===== config.mk =====
export PLATFORM = ihp-sg13g2
export DESIGN_NAME = qcs_gpio_event_mon
export DESIGN_NICKNAME = d
export VERILOG_FILES = /design/src/rtl/qcs_gpio_event_mon.sv
export SDC_FILE = /design/constraint.sdc
export NUM_CORES = 1
export LEC_CHECK = 0
export BUFFER_PORTS_ARGS = -buffer_cell sg13g2_buf_2
export CORE_UTILIZATION = 65
export CTS_CLUSTER_SIZE = 6
export DETAILED_ROUTE_END_ITERATION = 10
export GPL_TIMING_DRIVEN = 0
export PLACE_DENSITY = 0.87
export SETUP_SLACK_MARGIN = 0.15
export SLEW_MARGIN = 20
export SYNTH_ARGS = -nofsm -noshare
export SYNTH_HDL_FRONTEND = slang
export SYNTH_SLANG_ARGS = --single-unit

===== constraint.sdc =====
create_clock -name clk -period 5.83 [get_ports clk]
set_clock_uncertainty 0.15 [all_clocks]
set_input_delay 1.749 -clock clk [delete_from_list [all_inputs] [get_ports clk]]
set_output_delay 1.749 -clock clk [all_outputs]
set_load 0.01 [all_outputs]

===== src/rtl/qcs_gpio_event_mon.sv =====
// GPIO event monitor: per-bit synchronizer and debounce, enabled edge detection,
// per-bit pending slot, lowest-index arbiter and a FWFT event FIFO with drop accounting.
module qcs_gpio_event_mon #(
   parameter int WIDTH           = 8,
   parameter int SYNC_STAGES     = 2,
   parameter int DEBOUNCE_CYCLES = 4,
   parameter int FIFO_DEPTH      = 4,
   parameter int TS_W            = 16,
   localparam int BW = (WIDTH > 1) ? $clog2(WIDTH) : 1
) (
   input  logic             clk,
   input  logic             rst,
   input  logic [WIDTH-1:0] gpio,
   input  logic [WIDTH-1:0] rise_en,
   input  logic [WIDTH-1:0] fall_en,
   output logic [WIDTH-1:0] gpio_level,
   output logic             evt_valid,
   input  logic             evt_ready,
   output logic [BW-1:0]    evt_bit,
   output logic             evt_rising,
   output logic [TS_W-1:0]  evt_ts,
   output logic             ovf,
   input  logic             ovf_clr,
   output logic [7:0]       drop_cnt
);

   localparam int CW = (DEBOUNCE_CYCLES > 1) ? $clog2(DEBOUNCE_CYCLES) : 1;
   localparam int AW = $clog2(FIFO_DEPTH);
   localparam int EW = BW + 1 + TS_W;
   localparam logic [CW-1:0] DBC_LAST  = CW'(DEBOUNCE_CYCLES - 1);
   localparam logic [AW:0]   FIFO_FULL = (AW+1)'(FIFO_DEPTH);

   logic [WIDTH-1:0] sync_q [SYNC_STAGES];
   logic [WIDTH-1:0] sync_s;
   logic [WIDTH-1:0] stable_q, stable_d, toggle_s, edge_s;
   logic [CW-1:0]    dbc_q [WIDTH];
   logic [CW-1:0]    dbc_d [WIDTH];
   logic [TS_W-1:0]  ts_q;
   logic [WIDTH-1:0] pend_q, pend_d, pdir_q, pdir_d;
   logic [TS_W-1:0]  pts_q [WIDTH];
   logic [TS_W-1:0]  pts_d [WIDTH];
   logic [WIDTH-1:0] grant_s, drop_s;
   logic [BW-1:0]    grant_idx_s;
   logic             push_s, pop_s, can_push_s;
   logic [8:0]       drop_sum_s, drop_tot_s;
   logic [7:0]       drop_cnt_d;
   logic [EW-1:0]    mem_q [FIFO_DEPTH];
   logic [EW-1:0]    wdata_s, head_s;
   logic [AW-1:0]    wr_ptr_q, rd_ptr_q, rd_next_s;
   logic [AW:0]      count_q, count_d, count_kept_s;
   logic             evt_valid_d;

   assign sync_s     = sync_q[SYNC_STAGES-1];
   assign gpio_level = stable_q;
   assign pop_s      = evt_valid & evt_ready;
   assign can_push_s = (count_q != FIFO_FULL) || pop_s;

   always_comb begin
      for (int i = 0; i < WIDTH; i++) begin
         stable_d[i] = stable_q[i];
         toggle_s[i] = 1'b0;
         dbc_d[i]    = '0;
         if (sync_s[i] != stable_q[i]) begin
            if (dbc_q[i] == DBC_LAST) begin
               toggle_s[i] = 1'b1;
               stable_d[i] = ~stable_q[i];
            end else begin
               dbc_d[i] = dbc_q[i] + CW'(1);
            end
         end else begin
            dbc_d[i] = '0;
         end
      end
      edge_s = toggle_s & ((~stable_q & rise_en) | (stable_q & fall_en));
   end

   // Descending scan so the lowest pending index wins.
   always_comb begin
      grant_idx_s = '0;
      for (int i = WIDTH-1; i >= 0; i--) begin
         if (pend_q[i]) begin
            grant_idx_s = BW'(i);
         end else begin
            grant_idx_s = grant_idx_s;
         end
      end
      push_s  = (|pend_q) & can_push_s;
      grant_s = push_s ? (WIDTH'(1) << grant_idx_s) : '0;
      wdata_s = {grant_idx_s, pdir_q[grant_idx_s], pts_q[grant_idx_s]};
   end

   // A slot being pushed this cycle may be reloaded by a fresh edge without a drop.
   always_comb begin
      pend_d     = pend_q & ~grant_s;
      pdir_d     = pdir_q;
      drop_s     = '0;
      drop_sum_s = '0;
      for (int i = 0; i < WIDTH; i++) begin
         pts_d[i] = pts_q[i];
         if (edge_s[i]) begin
            if (pend_q[i] && !grant_s[i]) begin
               drop_s[i] = 1'b1;
            end else begin
               pend_d[i] = 1'b1;
               pdir_d[i] = ~stable_q[i];
               pts_d[i]  = ts_q;
            end
         end else begin
            pdir_d[i] = pdir_q[i];
         end
         drop_sum_s = drop_sum_s + 9'(drop_s[i]);
      end
      drop_tot_s = {1'b0, drop_cnt} + drop_sum_s;
      drop_cnt_d = drop_tot_s[8] ? 8'hFF : drop_tot_s[7:0];
   end

   // Read-out register shows only entries already stored, giving the extra output stage.
   always_comb begin
      rd_next_s    = rd_ptr_q + AW'(pop_s);
      count_kept_s = count_q - (AW+1)'(pop_s);
      count_d      = count_kept_s + (AW+1)'(push_s);
      evt_valid_d  = (count_kept_s != '0);
      head_s       = evt_valid_d ? mem_q[rd_next_s] : '0;
   end

   always_ff @(posedge clk) begin
      if (rst) begin
         for (int s = 0; s < SYNC_STAGES; s++) sync_q[s] <= '0;
         for (int i = 0; i < WIDTH; i++) begin
            dbc_q[i] <= '0;
            pts_q[i] <= '0;
         end
         for (int k = 0; k < FIFO_DEPTH; k++) mem_q[k] <= '0;
         stable_q   <= '0;
         ts_q       <= '0;
         pend_q     <= '0;
         pdir_q     <= '0;
         wr_ptr_q   <= '0;
         rd_ptr_q   <= '0;
         count_q    <= '0;
         evt_valid  <= 1'b0;
         evt_bit    <= '0;
         evt_rising <= 1'b0;
         evt_ts     <= '0;
         ovf        <= 1'b0;
         drop_cnt   <= 8'd0;
      end else begin
         sync_q[0] <= gpio;
         for (int s = 1; s < SYNC_STAGES; s++) sync_q[s] <= sync_q[s-1];
         stable_q <= stable_d;
         dbc_q    <= dbc_d;
         ts_q     <= ts_q + TS_W'(1);
         pend_q   <= pend_d;
         pdir_q   <= pdir_d;
         pts_q    <= pts_d;
         if (push_s) begin
            mem_q[wr_ptr_q] <= wdata_s;
            wr_ptr_q        <= wr_ptr_q + AW'(1);
         end else begin
            wr_ptr_q <= wr_ptr_q;
         end
         rd_ptr_q  <= rd_next_s;
         count_q   <= count_d;
         evt_valid <= evt_valid_d;
         {evt_bit, evt_rising, evt_ts} <= head_s;
         if (ovf_clr) begin
            ovf      <= 1'b0;
            drop_cnt <= 8'd0;
         end else if (|drop_s) begin
            ovf      <= 1'b1;
            drop_cnt <= drop_cnt_d;
         end else begin
            ovf      <= ovf;
            drop_cnt <= drop_cnt;
         end
      end
   end

endmodule

# After elaboration in Yosys (flattened, before gate mapping)
# Memory sizes are Yosys's and may differ from the RTL's. A register that Yosys moved wholly into a read port is not among the register bits.
# Cells that the tools add are included.
# totals
reg_bits	201
ram_bits	96
in_bits	28
output_inout_bits	38
n_memories	2
# mem_list
memory	words	word_bits	rd	rd_ports_with_merged_regs	write_ports	line_no	rtl
mem_q	4	20	1	1	4	47	logic [EW-1:0] mem_q [FIFO_DEPTH];
sync_q	2	8	2	0	2	33	logic [WIDTH-1:0] sync_q [SYNC_STAGES];
# classes
add_sub_neg	21
order_cmp	2
n_eq_ne	17
shift	1
muxes	74
bitwise	37
n_reduce_logical	47
# ops
operator	count
$mux 1	56
$bmux 16 s3	1
$and 8x8->8	4
$mux 16	2
$mux 8	4
$reduce_and 2->1	16
$not 1->1	25
$mux 3	8
$reduce_or 3->1	8
$mux 20	1
$reduce_or 20->1	1
$add 2x1->2 const B	9
$add 16x1->16 const B	1
$eq 2x2->1 const B	8
$not 8->8	2
$reduce_or 8->1	2
$add 8x8->9	1
$add 7x1->8	1
$logic_and 1x1->1	8
$logic_not 1->1	8
$ne 1x1->1	8
$or 8x8->8	1
$shl 1x3->8 const A	1
$add 6x1->7	1
19 further kinds	22

# Logic depth before layout (Yosys ltp)
# Gate-level depths: netlist of the first run.
# logic_depth
word_depth	23
depth_mapped	16

# Worst setup path after synthesis of the first run
# OpenSTA, ideal clock, no wires.
# synth_timing
kind	input port to flip-flop
from	in evt_ready
to	reg drop_cnt[5]
setup_ns	0.122
arrival_ns	3.468
t_required_ns	5.558
setup_slack_ns	2.089
stages	15
n_path_buf	4
cell_sequence	nand2_1 > nand3_1 > buf_4 > a221oi_1 > buf_2 > a221oi_1 > buf_2 > or3_2 > a221oi_1 > nand2b_2 > a221oi_1 > or4_1 > buf_4 > mux2_1 > nor2_1
# synth_via
elab_chain_cells	17
# synth_lines
item	line_no	rtl
start: declaration	18	input logic evt_ready,
$and 1x1->1 (*)	55	assign pop_s = evt_valid & evt_ready;
$logic_or 1x1->1 (*)	56	assign can_push_s = (count_q != FIFO_FULL) || pop_s;
$and 1x1->1 (*)	87	push_s = (|pend_q) & can_push_s;
$mux 8 (*)	88	grant_s = push_s ? (WIDTH'(1) << grant_idx_s) : '0;
$logic_not 1->1	101	if (pend_q[i] && !grant_s[i]) begin
$logic_and 1x1->1	101	
$mux 1	101	
$mux 1	100	if (edge_s[i]) begin
$add 1x1->2	111	drop_sum_s = drop_sum_s + 9'(drop_s[i]);
$add 2x1->3	111	
$add 3x1->4	111	
$add 4x1->5	111	
$add 5x1->6	111	
$add 6x1->7	111	
$add 7x1->8	111	
$add 8x8->9	113	drop_tot_s = {1'b0, drop_cnt} + drop_sum_s;
$mux 8	114	drop_cnt_d = drop_tot_s[8] ? 8'hFF : drop_tot_s[7:0];
end signal: assignment	171	drop_cnt <= drop_cnt_d;
end signal: assignment	174	drop_cnt <= drop_cnt;
end: declaration	24	output logic [7:0] drop_cnt
# Mark *: on every way between the ends. The rest lies on a longest branch, timed or not.
# A chain may end at the register's enable or synchronous reset.

# Final worst setup path of the first run
# layout_timing
from	in evt_ready
to	reg drop_cnt[1]
# The elaborated chain is that of the path after synthesis.

==> flow_summary.ini, run 1 <==
[layout]
nNetsFinal = 2262
layout-drive-gt1-share_pct = 6.798
num_antenna_cells = 0
design_area_sq_mm = 0.03502
synthToLayoutAreaGrowth_pct = 22.61
nFillCells = 1625

[die]
initial_utilization_pct = 65.65
fp.dieW_um = 244.6
die-area_sq_mm = 0.05984
die_h_um = 244.6
pin_count = 66
core-area_sq_mm = 0.04351
tap_cells = 0
row_count = 55

[timing]
drv_fanout = 0
worst_pin_slew_ns = 0.4384
timing.slew.headroom_pct = 82.52
post-route-period-util_pct = 71.26
maxSlewViolCount = 0
rsz0062_at_grt = false
finalHoldViolations = 0
post-route-min-period_ns = 4.154
fin_setup_tns_ns = 0
worst_slack_ns = 1.676
finalSetupViolations = 0
fmax_mhz = 240.7

[clock_tree]
holdBufCountCts = 0
numCtsBuffers = 62
cts_buffer_depth = 3
cts_tree = built
cts-root-buf = buf_8
clk_latency_ns = 0.34
cts_setup_buffers = 0
cts-htree-levels = 3
clock_sinks = 317
cts-resized-gates = 0
clk_pin_slew_ns = 0.02

[job]
maxCapViolCount = 0

[global_routing]
antenna_found_initial = 0
grt_max_degree = 9
overflow = 0
grt_pass1_vias = 13600
grt_pass1_wl_um = 95850
grtUsageTotal_pct = 13.75

[yosys]
avgSynthCellArea_sq_um = 17.04
ys.flop_type = dfrbpq_1
ys_types = 36
syn_inst = 1676
synth_area_sq_mm = 0.02856
ys_top_cells_by_count = 369 x nand2_1, 317 x dfrbpq_1, 230 x a21oi_1, 137 x buf_1, 90 x nor2_1
synth.ff_latch_count = 317
synth_top_area_share_pct = 54.37
synth_warnings = 1
synth_area_leaders = dfrbpq_1 54%, nand2_1 9.4%, a21oi_1 7.3%, nand3b_1 3.5%, buf_1 3.5%
yosysMostFrequentCell = nand2_1
yosys.area.top_type = dfrbpq_1
seq_area_frac_synth_pct = 54.37

[power_and_ir_drop]
seqPwrFrac_pct = 55.5
p_leak_uw = 0.7670
p_sw_uw = 815.8
pwr-share-clk_pct = 41.0
powerDensity_mw_per_mm2 = 153.1
max-vdd-ir-drop_mv = 5.229
p_int_uw = 4547
p_comb_share_pct = 3.4
swShare_pct = 15.21

[critical_path]
cp_max_fo = 8
crit_arrival_ns = 4.20
timing.rr.end = drop_cnt[1]
end_kind = flip-flop
reg2reg_slack_ns = 2.86
path_class = input pin to flip-flop
r2r_start = pend_q[0]
required_ns = 5.88
ff2ff_path_depth = 16
cp-start-kind = input pin

[run_status]
status = completed

[routing]
dr.pass1.iters = 4
dr_total_vias = 13910
drt_iter0_markers = 1096
wirelength_um = 62480
via_per_inst = 6.219
detail-route-antenna-nets = 0
drcViolationCount = 0
routedWlPerCell_um = 27.94

[place]
port_buffers = 64
gp_congestion = 0.4947
dpl_cell_area_sq_mm = 0.03226
dpl.hpwl_um = 46500
dp_slack_ns = 1.454

[min_path]
hold_end = sync_q[0][14]
min_from = sync_q[0][6]
hold_depth = 1
hold_class = flip-flop to flip-flop
[cells by family (layout without fill, tap and decap cells)]
kind of cell | after synthesis | count (layout) | synth area share [%]
simple gates | 694 | 694 | 20.59
compound gates | 385 | 385 | 12.94
flops | 317 | 317 | 54.37
buf+inv | 175 | 419 | 4.682
mux | 56 | 56 | 4.955
xor+xnor | 48 | 48 | 2.439
other cells | 1 | 317 | 0.02541
[critical path: stages]
cell and delay (ns):
buf_2 0.06, nand2_1 0.13, nand3_1 0.13, buf_4 0.12, a221oi_1 0.25, buf_2 0.15
buf_1 0.17, a221oi_1 0.07, buf_2 0.13, or3_2 0.21, a221oi_1 0.21, a21oi_1 0.12
a221oi_1 0.17, or4_1 0.14, buf_4 0.11, nand4_1 0.20, o21ai_1 0.08
[flip-flops by register name (all words and copies together) (netlist names), 2 cells and up]
| name | flops |
|---|---|
| gpio_level | 8 |
| drop_cnt | 8 |
| mem_q | 80 |
| wr_ptr_q | 2 |
| pts_q | 128 |
| rd_ptr_q | 2 |
| pend_q | 8 |
| ts_q | 16 |
| pdir_q | 8 |
| dbc_q | 16 |
| evt_bit | 3 |
| evt_ts | 16 |
| count_q | 3 |
| sync_q | 16 |
[layer usage]
metal | global-route usage (%) | wire, um
Metal4 | 0.9278 | 4436
Metal5 | 0 | 144
Metal2 | 35.37 | 32310
Metal3 | 20.33 | 25590
[worst max path at each step]
stage | start | to
floorplan | evt_ready | drop_cnt[5]
global placement | evt_ready | drop_cnt[2]
detailed placement | evt_ready | drop_cnt[2]
CTS | evt_ready | drop_cnt[1]
global route | evt_ready | drop_cnt[1]
finish | evt_ready | drop_cnt[1]
[through the flow]
| stage | hold slack, ns | total power [uW] | cells | utilization, % |
|---|---|---|---|---|
| after CTS | 0.09756 | 5356 | 2236 | 80.49 |
| after global routing | 0.1109 | 5455 | 2236 | 80.49 |
| after detailed placement | 0.09776 | 3175 | 2170 | 74.15 |
| after global placement | 0.09809 | 3160 | 2056 | 72.25 |
| after floorplan | 0.09636 | 3126 | 1992 | - |
| final | 0.1006 | 5363 | 2236 | 80.49 |
[placed cells by master (no fill, tap or decap), drive strengths merged, types with 22 or more instances in the layout]
cell,instances
o21ai,87
a22oi,42
inv,22
a21oi,230
nand3b,79
nand3,30
and2,29
buf,397
xnor2,36
mux2,36
nand2,369
dfrbpq,317
nor2,91
nor3,28
tiehi,317
[layout make-up]
type / count / area [sq um] / area share (%)
clock inverters: 1 / 5.443 / 0.01554
tie cells: 317 / 2301 / 6.569
repair buffers: 178 / 1408 / 4.020
flip-flops and latches: 317 / 15530 / 44.34
plain buffers: 154 / 1223 / 3.492
inverters: 21 / 114.3 / 0.3264
clock buffers: 65 / 2752 / 7.859
multi-input cells: 1183 / 11690 / 33.37
[power groups by stage]
stage	logic [uW]	clock network, uW	registers, uW
floorplan	127	0	3000
CTS	176	2200	2980
finish	184	2200	2980
global route	197	2280	2980
detailed placement	175	0	3000
global placement	160	0	3000
No activity file was read; power rests on OpenSTA's default activity.
==> run 2, diff against run 1 <==
--- a/config.mk
+++ b/config.mk
@@ -6,11 +6,11 @@
 export NUM_CORES = 1
 export LEC_CHECK = 0
 export BUFFER_PORTS_ARGS = -buffer_cell sg13g2_buf_2
-export CORE_UTILIZATION = 65
+export CORE_UTILIZATION = 55
 export CTS_CLUSTER_SIZE = 6
 export DETAILED_ROUTE_END_ITERATION = 10
 export GPL_TIMING_DRIVEN = 0
-export PLACE_DENSITY = 0.87
+export PLACE_DENSITY = 0.78
 export SETUP_SLACK_MARGIN = 0.15
 export SLEW_MARGIN = 20
 export SYNTH_ARGS = -nofsm -noshare
==> constraint.sdc (replaced) <==
create_clock -name clk -period 3.3 [get_ports clk]
set_clock_uncertainty 0.15 [all_clocks]
set_input_delay 0.99 -clock clk [delete_from_list [all_inputs] [get_ports clk]]
set_output_delay 0.99 -clock clk [all_outputs]
set_load 0.01 [all_outputs]
==> run 2 against run 1 <==
Effect of this change: setup slack lost 1.5 ns; global-route usage shrank 2.4 points; sequential power grew 77%; sequential share of layout area shrank 0.28 points; first-iteration DRC count shrank 24%; cell count grew 0.81%; critical path depth grew 1; critical endpoint is now drop_cnt[0].
==> flow_summary.ini, run 2 (synthesis results as in run 1) <==
[clock_tree]
clock_sinks = 317
holdBufCountCts = 0
clk_pin_slew_ns = 0.03
numCtsBuffers = 62
cts-root-buf = buf_8
clk_latency_ns = 0.33
cts-htree-levels = 3
cts_tree = built
cts_buffer_depth = 3

[routing]
dr_wl_metal4_um = 2576
wl_metal3_um = 26250
drcViolationCount = 0
wirelength_um = 60330
dr_total_vias = 13300
detail-route-antenna-nets = 0
metal2Wirelength_um = 31490
routedWlPerCell_um = 26.76
via_per_inst = 5.902
drt_iter0_markers = 835
dr.pass1.iters = 4

[power_and_ir_drop]
p_int_uw = 8037
p_comb_share_pct = 3.5
p_sw_uw = 1428
seqPwrFrac_pct = 55.6
p_leak_uw = 1.170
swShare_pct = 15.08
max-vdd-ir-drop_mv = 4.561
powerDensity_mw_per_mm2 = 268.6
pwr-share-clk_pct = 41.0

[critical_path]
required_ns = 3.36
path_class = input pin to flip-flop
crit_arrival_ns = 3.19
cp_max_fo = 7
cp-start-kind = input pin
end_kind = flip-flop

[layout]
nNetsFinal = 2280
top_regs = pts_q (128), mem_q (80)
instances_no_fill = 2254
regMostFlops = pts_q
largest_reg_flops = 128
final_common_cell = nand2_1
mostFrequentLayoutCells = 367 x nand2_1, 317 x dfrbpq_1, 317 x tiehi, 264 x buf_1, 228 x a21oi_1
num_antenna_cells = 0
design_area_sq_mm = 0.03524
synthToLayoutAreaGrowth_pct = 23.40
layout-drive-gt1-share_pct = 7.143

[global_routing]
antenna_found_initial = 0
grt_pass1_vias = 13300
grt_max_degree = 9
overflow = 0
grt_pass1_wl_um = 93000
grtUsageTotal_pct = 11.39

[place]
dp_slack_ns = -0.4044
dp.cells = 2170
gp_congestion = 0.4907
port_buffers = 64
dpl.hpwl_um = 46990
dpl_cell_area_sq_mm = 0.03226

[die]
row_count = 59
die-area_sq_mm = 0.06911
initial_utilization_pct = 56.29
tap_cells = 0
pin_count = 66
die_h_um = 262.9
core-area_sq_mm = 0.05074
fp.dieW_um = 262.9

[timing]
maxSlewViolCount = 0
rsz0062_at_grt = true
worst_slack_ns = 0.1686
finalSetupViolations = 0
post-route-min-period_ns = 3.131
fin_setup_tns_ns = 0
timing.slew.headroom_pct = 82.25
drv_fanout = 0
post-route-period-util_pct = 94.89
fmax_mhz = 319.3
finalHoldViolations = 0
worst_pin_slew_ns = 0.4450

[min_path]
hold_class = flip-flop to flip-flop

[run_status]
status = completed

[job]
maxCapViolCount = 0
==> run 2: cell types whose count changed in the layout (fill, tap and decap cells not counted) <==
cell,change
buf_2,+2
nand2_2,+2
a21oi_1,-2
nand2_1,-2
buf_1,+13
buf_16,+1
a21oi_2,+2
buf_8,+2
==> run 2: worst paths after layout <==
check,endpoint,cells after the start,startpoint,slack (ns)
min,sync_q[0][8],1,sync_q[0][0],0.11
max,drop_cnt[0],18,evt_ready,0.17
min reg2reg,sync_q[0][8],1,sync_q[0][0],0.11
max reg2reg,drop_cnt[0],17,pend_q[0],0.50
==> run 2: stage by stage <==
step	hold slack (ns)	util, %	total power [uW]
detailed placement	0.09968	63.58	5613
global route	0.1152	69.46	9656
finish	0.1055	69.46	9466
CTS	0.1043	69.09	9463
floorplan	0.09636	-	5522
global placement	0.09796	61.95	5585
==> run 2: critical path: stages <==
cell and delay [ns]:
buf_16 0.06, nand2_2 0.06, nand3_1 0.10, buf_4 0.12, a221oi_1 0.28, buf_2 0.17
buf_8 0.09, a221oi_1 0.03, buf_2 0.10, or3_2 0.20, a221oi_1 0.20, nand2b_2 0.16
a221oi_1 0.08, or4_1 0.24, buf_8 0.10, nand4_1 0.05, buf_4 0.11, o21ai_1 0.04
==> run 2: routing by layer <==
layer | track usage (%) | part of all wire [%] | up-vias
Metal4 | 0.1495 | 4.3 | 4
Metal1 | - | - | 6848
Metal3 | 18.01 | 44 | 400
Metal2 | 28.41 | 52 | 6050
Metal5 | 0 | 0.022 | -
==> run 2: layout make-up <==
| type | instances | area [sq um] |
|---|---|---|
| sequential | 317 | 15530 |
| fill | 2353 | 15500 |
| tie | 317 | 2301 |
| timing repair buffer | 196 | 1602 |
| buffer | 154 | 1234 |
| multi-input combinational | 1183 | 11710 |
| clock inverter | 1 | 5.443 |
| inverter | 21 | 114.3 |
| clock buffer | 65 | 2752 |
==> run 2: timing repair <==
| item | in CTS | in global routing |
|---|---|---|
| setup buffers | 3 | 15 |
| pin swaps | 3 | 11 |
| resized for setup | 2 | 10 |
| setup endpoints to repair | 8 | 8 |
==> run 2: power by group through the flow <==
| stage | sequential, uW | clock [uW] | combinational (uW) |
|---|---|---|---|
| final | 5260 | 3880 | 329 |
| after global routing | 5260 | 4040 | 357 |
| after CTS | 5260 | 3890 | 315 |
| after detailed placement | 5300 | 0 | 313 |
| after global placement | 5300 | 0 | 286 |
| after floorplan | 5300 | 0 | 225 |
==> run 3, diff against run 2 <==
--- a/config.mk
+++ b/config.mk
@@ -6,6 +6,7 @@
 export NUM_CORES = 1
 export LEC_CHECK = 0
 export BUFFER_PORTS_ARGS = -buffer_cell sg13g2_buf_2
+export CORE_MARGIN = 20
 export CORE_UTILIZATION = 55
 export CTS_CLUSTER_SIZE = 6
 export DETAILED_ROUTE_END_ITERATION = 10
==> run 3 against run 2 <==
Effect of this change: core utilization about the same; clock power about the same; sequential share of layout area about the same; critical path depth unchanged; count of clock-buffer cells in the layout unchanged; critical endpoint is now drop_cnt[2]; largest cell class unchanged; largest power group unchanged.
==> flow_summary.ini, run 3 (synthesis results as in run 1) <==
[die]
die_h_um = 267.9
initial_utilization_pct = 56.29
row_count = 59
fp.dieW_um = 267.9
tap_cells = 0
die-area_sq_mm = 0.07176
core-area_sq_mm = 0.05074
pin_count = 66

[clock_tree]
cts-htree-levels = 3
clk_latency_ns = 0.33
clk_pin_slew_ns = 0.03
clock_sinks = 317
cts_tree = built
cts_buffer_depth = 3
numCtsBuffers = 62
cts-root-buf = buf_8

[timing]
post-route-min-period_ns = 3.116
fmax_mhz = 321.0
maxSlewViolCount = 0
rsz0062_at_grt = false
worst_pin_slew_ns = 0.4534
timing.slew.headroom_pct = 81.92
finalHoldViolations = 0
finalSetupViolations = 0
fin_setup_tns_ns = 0
worst_slack_ns = 0.1843
post-route-period-util_pct = 94.42
drv_fanout = 0

[power_and_ir_drop]
powerDensity_mw_per_mm2 = 268.5
power_uw = 9459
pwr-share-clk_pct = 40.9
p_sw_uw = 1422
p_leak_uw = 1.170
max-vdd-ir-drop_mv = 5.577
p_int_uw = 8035
swShare_pct = 15.04
seqPwrFrac_pct = 55.6
p_comb_share_pct = 3.4

[routing]
dr_wl_metal4_um = 3000
wirelength_um = 60970
detail-route-antenna-nets = 0
metal2Wirelength_um = 31570
wl_metal3_um = 26350
drcViolationCount = 0
dr_total_vias = 13500
via_per_inst = 5.981
routedWlPerCell_um = 27.01
drt_iter0_markers = 783
dr.pass1.iters = 5

[layout]
largest_reg_flops = 128
seq_area_sq_mm = 0.01553
final_util_pct = 69.43
nFillCells = 2337
multiInputGateArea_sq_mm = 0.01170
regMostFlops = pts_q
synthToLayoutAreaGrowth_pct = 23.35
mostFrequentLayoutCells = 368 x nand2_1, 317 x dfrbpq_1, 317 x tiehi, 266 x buf_1, 228 x a21oi_1
num_antenna_cells = 0
final_common_cell = nand2_1
instances_no_fill = 2257
layout-drive-gt1-share_pct = 7.178
nNetsFinal = 2283
top_regs = pts_q (128), mem_q (80)

[place]
gp_congestion = 0.4881
dp_slack_ns = -0.4248
port_buffers = 64
dp.cells = 2170
dpl.hpwl_um = 47570

[critical_path]
crit_slowest_cell = a221oi_1
crit_arrival_ns = 3.17
cp_common_cell = a221oi_1
end_kind = flip-flop
cp-start-kind = input pin
slowest_delay_ns = 0.26
cp_max_fo = 7
path_class = input pin to flip-flop
crit_buf_inv = 7
crit_family = simple AND/OR/NAND/NOR gates
path_cells = buf_2 -> nand2_2 -> nand3_1 -> buf_4 -> a221oi_1 -> buf_2 -> buf_8 -> a221oi_1 -> buf_2 -> or3_2 -> a221oi_1 -> nand2b_2 -> a221oi_1 -> or4_1 -> buf_8 -> nand4_1 -> buf_4 -> o21ai_1
required_ns = 3.35

[global_routing]
overflow = 0
grt_pass1_vias = 13290
gr-usage-metal2_pct = 27.37
grt_max_degree = 9
grt_pass1_wl_um = 92790
antenna_found_initial = 0
grtUsageTotal_pct = 10.86
busiest_layer = Metal2
grt_use_metal4_pct = 0.01195
groute.layer.metal3.usage_pct = 17.15

[run_status]
status = completed

[min_path]
hold_class = flip-flop to flip-flop

[job]
maxCapViolCount = 0
## run 3: worst register-to-register path, stage by stage, from the launching register on
cell and delay, ns:
dfrbpq_1 0.19, buf_4 0.09, buf_1 0.14, nor2_1 0.28
nand2_1 0.19, o21ai_1 0.19, buf_2 0.14, buf_1 0.16
nor3_1 0.10, or3_1 0.18, a221oi_1 0.19, nand2b_2 0.16
a221oi_1 0.07, or4_1 0.24, buf_8 0.10, nand4_1 0.05
buf_4 0.10, o21ai_1 0.04
## run 3: area by class of cell
cell class	instances	share of cell area, %
timing repair buffer	199	4.517
inverter	21	0.3245
tie	317	6.530
sequential	317	44.08
multi-input combinational	1183	33.22
clock buffer	65	7.813
buffer	154	3.497
clock inverter	1	0.01545
## run 3: metal layers
metal | share of wire [%] | vias up
Metal1 | - | 6874
Metal3 | 43 | 504
Metal2 | 52 | 6115
Metal5 | 0.074 | -
Metal4 | 4.9 | 7
## run 3: metrics by stage
stage | cell area [sq um] | hold WS, ns
finish | 35230 | 0.1055
global route | 35230 | 0.1091
CTS | 35070 | 0.1073
detailed placement | 32260 | 0.09918
global placement | 31440 | 0.09812
floorplan | 30860 | 0.09636
## run 3: power groups by stage
stage	sequential (uW)	clock, uW	combinational, uW
after global routing	5260	4030	351
after CTS	5260	3880	313
final	5260	3870	326
after floorplan	5300	0	225
after global placement	5300	0	286
after detailed placement	5300	0	311
## run 3: worst paths after layout
check | startpoint | to | slack [ns] | cells after the start
min reg2reg | sync_q[0][7] | sync_q[0][15] | 0.11 | 1
max reg2reg | pend_q[0] | drop_cnt[2] | 0.41 | 17
min | sync_q[0][7] | sync_q[0][15] | 0.11 | 1
max | evt_ready | drop_cnt[2] | 0.18 | 18
## run 3: timing repair
item | CTS | global route
endpoints found under the setup margin | 8 | 8
pin swaps | 4 | 7
setup buffers | 3 | 18
gates resized for setup | 4 | 5
hold buffers | 0 | 0
endpoints found under the hold margin | 0 | 0
